File: config.mk
export PLATFORM = ihp-sg13g2
export DESIGN_NAME = bsg_chip_link_concentrator
export DESIGN_NICKNAME = d
export VERILOG_FILES = /design/src/rtl/bsg_chip_link_concentrator.sv
export SDC_FILE = /design/constraint.sdc
export NUM_CORES = 1
export LEC_CHECK = 0
export ABC_AREA = 1
export BUFFER_PORTS_ARGS = -buffer_cell sg13g2_buf_4
export CAP_MARGIN = 20
export CORE_MARGIN = 24
export CORE_UTILIZATION = 50
export DETAILED_ROUTE_END_ITERATION = 16
export HOLD_SLACK_MARGIN = 0.08
export MAX_ROUTING_LAYER = Metal4
export PLACE_DENSITY_LB_ADDON = 0.05
export SKIP_CTS_REPAIR_TIMING = 1
export SYNTH_ARGS = -nofsm -noshare
export SYNTH_HDL_FRONTEND = slang
export SYNTH_SLANG_ARGS = --single-unit
File: constraint.sdc
create_clock -name clk_i -period 27 [get_ports clk_i]
set_clock_uncertainty 0.15 [all_clocks]
set_input_delay 2.7 -clock clk_i [delete_from_list [all_inputs] [get_ports clk_i]]
set_output_delay 2.7 -clock clk_i [all_outputs]
set_load 0.02 [all_outputs]
File: src/rtl/bsg_chip_link_concentrator.sv
// rtl/bsg_chip_link_concentrator.sv - N-channel ready/valid link concentrator with round-robin arbitration
// Purpose: merges num_in_p link channels onto one output link. Each beat carries its source channel id.
//          Each input has a 2-entry FIFO. Arbitration is round-robin. With packet_lock_p=1 a grant is held
//          until a beat with last=1 is sent, so multi-beat packets never interleave.
// Optional build macro: BSG_LINK_CONC_STATS_EN adds beats_o, which holds one 16-bit transferred-beat counter
//          per channel.
// Ports:
//   clk_i, reset_i          clock; asynchronous active-high reset
//   en_mask_i[num_in_p]     per-channel enable (quasi-static)
//   v_i, data_i, last_i     per-channel input beat
//   ready_o[num_in_p]       per-channel input ready
//   v_o, data_o, chan_o,    output beat, with its source channel and last flag
//   last_o, ready_i         (ready_i is the downstream ready)
//   beats_o[num_in_p]       per-channel transfer counters (stats build only)
module bsg_chip_link_concentrator #(
    parameter int num_in_p      = 4,
    parameter int width_p       = 64,
    parameter bit packet_lock_p = 1'b1,
    parameter int lg_num_in_lp  = (num_in_p > 1) ? $clog2(num_in_p) : 1
) (
    input  logic                          clk_i,
    input  logic                          reset_i,
    input  logic [num_in_p-1:0]           en_mask_i,
    input  logic [num_in_p-1:0]           v_i,
    input  logic [num_in_p*width_p-1:0]   data_i,
    input  logic [num_in_p-1:0]           last_i,
    output logic [num_in_p-1:0]           ready_o,
    output logic                          v_o,
    output logic [width_p-1:0]            data_o,
    output logic [lg_num_in_lp-1:0]       chan_o,
    output logic                          last_o,
    input  logic                          ready_i
`ifdef BSG_LINK_CONC_STATS_EN
    ,
    output logic [15:0]                   beats_o [num_in_p]
`endif
);

    // HOLD pins the grant while the output is stalled.
    // LOCKED pins the grant for the rest of a packet.
    typedef enum logic [1:0] {IDLE = 2'd0, HOLD = 2'd1, LOCKED = 2'd2} state_e;

    localparam logic [lg_num_in_lp-1:0] last_ch_lp = lg_num_in_lp'(num_in_p - 1);

    // Each FIFO entry stores {last, data}.
    logic [width_p:0]          r_mem [num_in_p][2];
    logic [num_in_p-1:0]       r_wr_ptr;
    logic [num_in_p-1:0]       r_rd_ptr;
    logic [1:0]                r_cnt [num_in_p];
    logic [lg_num_in_lp-1:0]   r_rr_ptr;
    logic [lg_num_in_lp-1:0]   r_grant_ch;
    state_e                    r_state;

    state_e                    w_state_nxt;
    logic [lg_num_in_lp-1:0]   w_grant_ch_nxt;
    logic [num_in_p-1:0]       w_full;
    logic [num_in_p-1:0]       w_elig;
    logic [num_in_p-1:0]       w_enq;
    logic [num_in_p-1:0]       w_deq;
    logic [lg_num_in_lp-1:0]   w_scan;
    logic [lg_num_in_lp-1:0]   w_rr_ch;
    logic                      w_rr_found;
    logic [lg_num_in_lp-1:0]   w_grant;
    logic                      w_valid;
    logic                      w_xfer;
    logic [width_p:0]          w_head;

    always_comb begin
        w_full = '0;
        w_elig = '0;
        w_enq  = '0;
        for (int k = 0; k < num_in_p; k++) begin
            w_full[k] = (r_cnt[k] == 2'd2);
            w_elig[k] = (r_cnt[k] != 2'd0) & en_mask_i[k];
            w_enq[k]  = v_i[k] & ~w_full[k] & ~reset_i;
        end
    end

    assign ready_o = ~w_full & {num_in_p{~reset_i}};

    // The search starts at r_rr_ptr and wraps from the last channel back to channel 0.
    always_comb begin
        w_rr_found = 1'b0;
        w_rr_ch    = '0;
        w_scan     = r_rr_ptr;
        for (int i = 0; i < num_in_p; i++) begin
            if (!w_rr_found && w_elig[w_scan]) begin
                w_rr_found = 1'b1;
                w_rr_ch    = w_scan;
            end
            w_scan = (w_scan == last_ch_lp) ? '0 : w_scan + lg_num_in_lp'(1);
        end
    end

    // A pinned grant ignores en_mask_i.
    // A stalled or locked channel keeps the output even if its enable drops.
    always_comb begin
        w_grant = w_rr_ch;
        w_valid = w_rr_found;
        if (r_state != IDLE) begin
            w_grant = r_grant_ch;
            w_valid = (r_cnt[r_grant_ch] != 2'd0);
        end
    end

    assign w_head = r_mem[w_grant][r_rd_ptr[w_grant]];
    assign w_xfer = w_valid & ready_i;

    always_comb begin
        w_deq = '0;
        for (int k = 0; k < num_in_p; k++) begin
            w_deq[k] = w_xfer & (w_grant == lg_num_in_lp'(k));
        end
    end

    assign v_o    = w_valid;
    assign data_o = w_valid ? w_head[width_p-1:0] : '0;
    assign chan_o = w_valid ? w_grant : '0;
    assign last_o = w_valid & w_head[width_p];

    always_ff @(posedge clk_i or posedge reset_i) begin
        if (reset_i) begin
            r_wr_ptr <= '0;
            r_rd_ptr <= '0;
            for (int k = 0; k < num_in_p; k++) begin
                r_cnt[k]    <= '0;
                r_mem[k][0] <= '0;
                r_mem[k][1] <= '0;
            end
        end else begin
            for (int k = 0; k < num_in_p; k++) begin
                if (w_enq[k]) begin
                    r_mem[k][r_wr_ptr[k]] <= {last_i[k], data_i[k*width_p +: width_p]};
                    r_wr_ptr[k]           <= ~r_wr_ptr[k];
                end
                if (w_deq[k]) begin
                    r_rd_ptr[k] <= ~r_rd_ptr[k];
                end
                case ({w_enq[k], w_deq[k]})
                    2'b10:   r_cnt[k] <= r_cnt[k] + 2'd1;
                    2'b01:   r_cnt[k] <= r_cnt[k] - 2'd1;
                    default: ;
                endcase
            end
        end
    end

    always_comb begin
        w_state_nxt    = r_state;
        w_grant_ch_nxt = r_grant_ch;
        if (w_xfer) begin
            w_grant_ch_nxt = w_grant;
            w_state_nxt    = (packet_lock_p && !w_head[width_p]) ? LOCKED : IDLE;
        end else if (w_valid && (r_state == IDLE)) begin
            w_state_nxt    = HOLD;
            w_grant_ch_nxt = w_grant;
        end
    end

    always_ff @(posedge clk_i or posedge reset_i) begin
        if (reset_i) begin
            r_state    <= IDLE;
            r_grant_ch <= '0;
            r_rr_ptr   <= '0;
        end else begin
            r_state    <= w_state_nxt;
            r_grant_ch <= w_grant_ch_nxt;
            if (w_xfer) begin
                r_rr_ptr <= (w_grant == last_ch_lp) ? '0 : w_grant + lg_num_in_lp'(1);
            end
        end
    end

`ifdef BSG_LINK_CONC_STATS_EN
    logic [15:0] r_beats [num_in_p];

    always_ff @(posedge clk_i or posedge reset_i) begin
        if (reset_i) begin
            for (int k = 0; k < num_in_p; k++) begin
                r_beats[k] <= '0;
            end
        end else begin
            for (int k = 0; k < num_in_p; k++) begin
                if (w_deq[k]) begin
                    r_beats[k] <= r_beats[k] + 16'd1;
                end
            end
        end
    end

    assign beats_o = r_beats;
`endif

endmodule

* Word-level counts from Yosys, hierarchy flattened *
Index checks and enable logic that the tools add are counted.

word-level totals
  flip-flop bits (word level) = 542
  latch bits = 0
  memory bits (writable) = 0
  memory bits (read-only) = 0
  bits of input ports = 271
  output and inout port bits = 72
  logic and storage cells = 189
  memories kept = 0

operators by class
  add/subtract/negate cells = 12
  multiply operators = 0
  div/mod/pow operators = 0
  magnitude comparators = 16
  equality and inequality tests = 18
  shift-type cells = 0
  muxes and demuxes = 56
  bitwise logic cells = 40
  reductions and logical operators = 24

operators with widths
  kind                 count
  $bwmux 130           4
  $mux 65              7
  $bmux 130 s2         1
  $demux 65 s1         4
  $mux 130             2
  $mux 64              1
  $mux 2               17
  $eq 2x2->1 const B   13
  $reduce_bool 2->1    11
  $and 1x1->1          18
  $add 2x1->2 const B  8
  $pmux 2 s2           4
  $lt 2x3->1 const B   5
  $not 1->1            13
  $bmux 1 s2           5
  $eq 2x1->1 const B   5
  $ge 2x2->1 const B   5
  $mux 1               10
  $not 1->2            5
  $logic_and 1x1->1    8
  $lt 2x1->1 const B   4
  $sub 2x1->2 const B  4
  $ge 3x3->1 const B   2
  $not 2->3            2
  other kinds (5)      8

* Longest topological paths before layout *
  depth in word-level cells = 24
  depth in mapped cells = 21
  mapped depth without buffers = 17

* Least setup slack after synthesis *
OpenSTA, ideal clock, no wires.

  kind = input-to-output
  start point = in en_mask_i[0]
  end point = out data_o[11]
  arrival time = 4.021 ns
  required time = 24.150 ns
  slack = 20.129 ns
  stages on the path = 17
  buffers on the path = 4
  path through = inv_1 -> nor3_1 -> nor2_2 -> nand2_1 -> nand2_1 -> nand2_1 -> nand3_1 -> nand2_2 -> nand2_2 -> buf_8 -> nor2_2 -> buf_8 -> buf_16 -> buf_4 -> a22oi_1 -> nand3_1 -> nor2b_1

between the ends
  longest elaborated chain between the ends = 22
  elaborated cells on any way between the ends = 36
  classes of those cells = mux (27); bitwise (3); reduce/logical (6)

RTL lines
  item                                          RTL line  source
  start: declaration                            23        input logic [num_in_p-1:0] en_mask_i,
  $and 1x1->1 (*)                               74        w_elig[k] = (r_cnt[k] != 2'd0) & en_mask_i[k];
  $bmux 1 s2                                    87        if (!w_rr_found && w_elig[w_scan]) begin
  $mux 1 (implied by the code)                  87
  $mux 1                                        87
  $logic_not 1->1                               87
  $logic_and 1x1->1                             87
  $mux 1                                        87
  $logic_not 1->1                               87
  [3 not listed]                                -
  $logic_and 1x1->1                             87
  $mux 2                                        87
  $mux 2                                        100       if (r_state != IDLE) begin
  $not 2->3 (implied by the code)               106       assign w_head = r_mem[w_grant][r_rd_ptr[w_grant]];
  $bmux 130 s2                                  106
  $mux 130 (implied by the code) (2 in series)  106
  $mux 65 (implied by the code) (3 in series)   106
  $mux 64 (*)                                   117       assign data_o = w_valid ? w_head[width_p-1:0] : '0;
  end: declaration                              29        output logic [width_p-1:0] data_o,

Mark *: on every way between the ends. The rest lies on a longest branch, timed or not. The select of a mux whose other input is x is not followed.

* Final worst setup path *
  start point = in en_mask_i[0]
  end point = out data_o[27]

Same word-level chain as after synthesis.

==> flow_summary.yaml <==
clocking:
  clk_pin_slew_worst_paths_ns: 0.03
  cts.path.max_buffers: 3
  numCtsBuffers: 85
  clk_latency_ns: 0.33
  htreeDepth: 4
  cts_tree: "done"
  cts.sinks: 542
  root_buffer: "buf_16"
run:
  cap_viol_max_count: 0
drt:
  wire_per_inst_um: 33.3
  wl_metal2_um: 56400
  dr_wl_metal3_um: 52000
  wl_metal4_um: 3490
  drt_wl_total_um: 112000
  top_layer: "Metal4"
  drtAntennaViolNets: 0
  drtIter0Drc: 1225
  post-route-drc-count: 0
  drt-pass1-iter-count: 5
  vias: 21800
  vias_per_cell: 6.48
sta:
  rsz0062_at_grt: "false"
  finalHoldViolations: 0
  fmax_mhz: 119
  maxSlewHeadroom: 0.808
  min_period_ns: 8.38
  timing.final.max_slew_violations: 0
  tightest_slew_ns: 0.483
  tns_ns: 0
  setup_viol: 0
  drv_fanout: 1
  fin_crit_sh: 0.310
layout:
  drive_above_1_share: 0.140
  antenna_cells: 0
  nets: 3620
  areaGrowthSynthToFinish_pct: 20.8
yosys:
  syn_area_per_cell_sq_um: 16.5
  synth_cell_type_count: 27
  syn_nets: 3040
  synth-seq-cells: 542
  ys_warn_count: 1
  synth_ff_type: "dfrbpq_1"
  synth_most_common_cell: "nand2_1"
  seq_area_frac_synth: 0.580
  synthTopCellsByArea: "dfrbpq_1 58%, o21ai_1 11%, nand2_1 9.9%"
  synth_area_sq_um: 45800
  synth_top_area_share: 0.580
  syn_inst: 2769
  netlist.top_cell.by_area: "dfrbpq_1"
  yosys-top-cells-count: "627 x nand2_1, 542 x dfrbpq_1, 531 x o21ai_1, 289 x inv_1, 256 x a22oi_1"
outcome:
  violations: "max-fanout violations"
  status: "complete, but fails checks"
placed_design:
  dp_hpwl_um: 89100
  port_buffers: 342
  gp_congestion: 0.680
setup_path:
  r2r_cells: 14
  critPathLaunchType: "primary input"
  cp_data_arrival_time_ns: 5.53
  endpoint_kind: "primary output"
  worstPathMaxFanout: 8
  regToRegEndpoint: "r_cnt[2]$_DFFE_PP0P_"
  ff2ff_setup_slack_ns: 24.33
  required_ns: 24.15
  rr_startpoint: "r_rr_ptr[0]$_DFFE_PP0P_"
  crit_type: "primary input to primary output"
global_routing:
  grt_max_degree: 17
  grt_overflow_total: 0
  track_usage: 0.160
  antenna_found_initial: 0
  grt_pass1_vias: 22800
  grt_pass1_wl_um: 167000
floorplan:
  pin_count: 343
  tapCellCount: 0
  start_util: 0.507
  num_rows: 79
  core_sq_um: 90300
  die_w_um: 351
  die-area_sq_um: 123000
  die_y_um: 351
hold_path:
  min_to: "r_rd_ptr[0]$_DFFE_PP0P_"
  worstHoldPathType: "flop to flop"
  hp-start: "r_rd_ptr[0]$_DFFE_PP0P_"
  hold_path_depth: 1
==> layout make-up <==
class                      count  area, sq um
sequential                   542        26600
clock buffer                  97         4400
clock inverter                 1         7.26
timing repair buffer         706         7610
inverter                     294         1620
fill                        4629        35000
multi-input combinational   1720        15100
==> per-layer routing <==
metal | global-route usage | vias up
Metal1 | - | 10800
Metal2 | 0.274 | 10400
Metal3 | 0.195 | 541
Metal4 | 0.00255 | 0
Metal5 | - | -
==> critical path: stages <==
cell and delay, ns:
buf_4 0.06, inv_1 0.04, nor3_1 0.13, nor2_2 0.09
nand2_1 0.07, nand2_1 0.06, nand2_1 0.04, nand3_1 0.12
nand2_2 0.06, nand2_2 0.10, buf_1 0.17, nor2_2 0.19
buf_1 0.21, buf_1 0.22, buf_1 0.24, buf_1 0.20
buf_1 0.16, buf_1 0.20, a22oi_1 0.13, nand3_1 0.07
nand2_1 0.06, nor2b_1 0.07, buf_4 0.11
==> sequential cells by signal, summed over array words and instances, names as in the netlist <==
name        cells
r_state         2
r_cnt           8
r_mem         520
r_wr_ptr        4
r_rr_ptr        2
r_rd_ptr        4
r_grant_ch      2
==> worst max path at each step <==
stage,endpoint,cells after the start,slack (ns),from
CTS,data_o[24],21,18.65,en_mask_i[0]
global placement,data_o[16],22,18.75,en_mask_i[0]
floorplan,r_cnt[0]$_DFFE_PP0P_,2,14.75,reset_i
global route,data_o[24],22,18.37,en_mask_i[1]
finish,data_o[27],23,18.62,en_mask_i[0]
detailed placement,data_o[24],22,18.66,en_mask_i[1]
==> placed cells by master, fill, tap and decap left out <==
cell type / netlist / layout
inv_4: 3 / 3
nor2_2: 13 / 13
nor2_1: 15 / 15
buf_4: 30 / 342
buf_1: 123 / 364
xnor2_1: 15 / 15
a21oi_1: 9 / 9
nand2_1: 627 / 627
xor2_1: 6 / 6
nor3_2: 1 / 1
nor2b_1: 69 / 69
nand2_2: 10 / 10
nand3_1: 149 / 149
inv_1: 289 / 289
dfrbpq_1: 542 / 542
buf_16: 4 / 97
a22oi_1: 256 / 256
or2_1: 4 / 4
inv_2: 2 / 3
o21ai_1: 531 / 531
mux2_1: 2 / 2
nor2b_2: 1 / 1
a21o_1: 1 / 1
nand2b_1: 2 / 2
nor3_1: 9 / 9
==> metrics by stage <==
stage	setup slack, ns	instance area, sq um	std cells	hold slack [ns]	utilization
6_report	18.62	55300	3360	0.134	0.612
5_1_grt	18.37	55300	3360	0.148	0.612
4_1_cts	18.65	55300	3360	0.137	0.612
3_5_place_dp	18.66	50900	3262	0.127	0.563
3_3_place_gp	18.75	50900	3262	0.127	0.563
2_1_floorplan	14.75	45800	2769	0.111	-
==> cells by family after synthesis <==
logic type,Yosys count,share of synthesized area
simple gates,900,0.154
compound gates,797,0.168
flops,542,0.580
buf+inv,507,0.0903
xor+xnor,21,0.00666
mux,2,0.000793
Power is not shown: default switching activity piles up to over one toggle a cycle in this logic, so the estimate is an artifact.
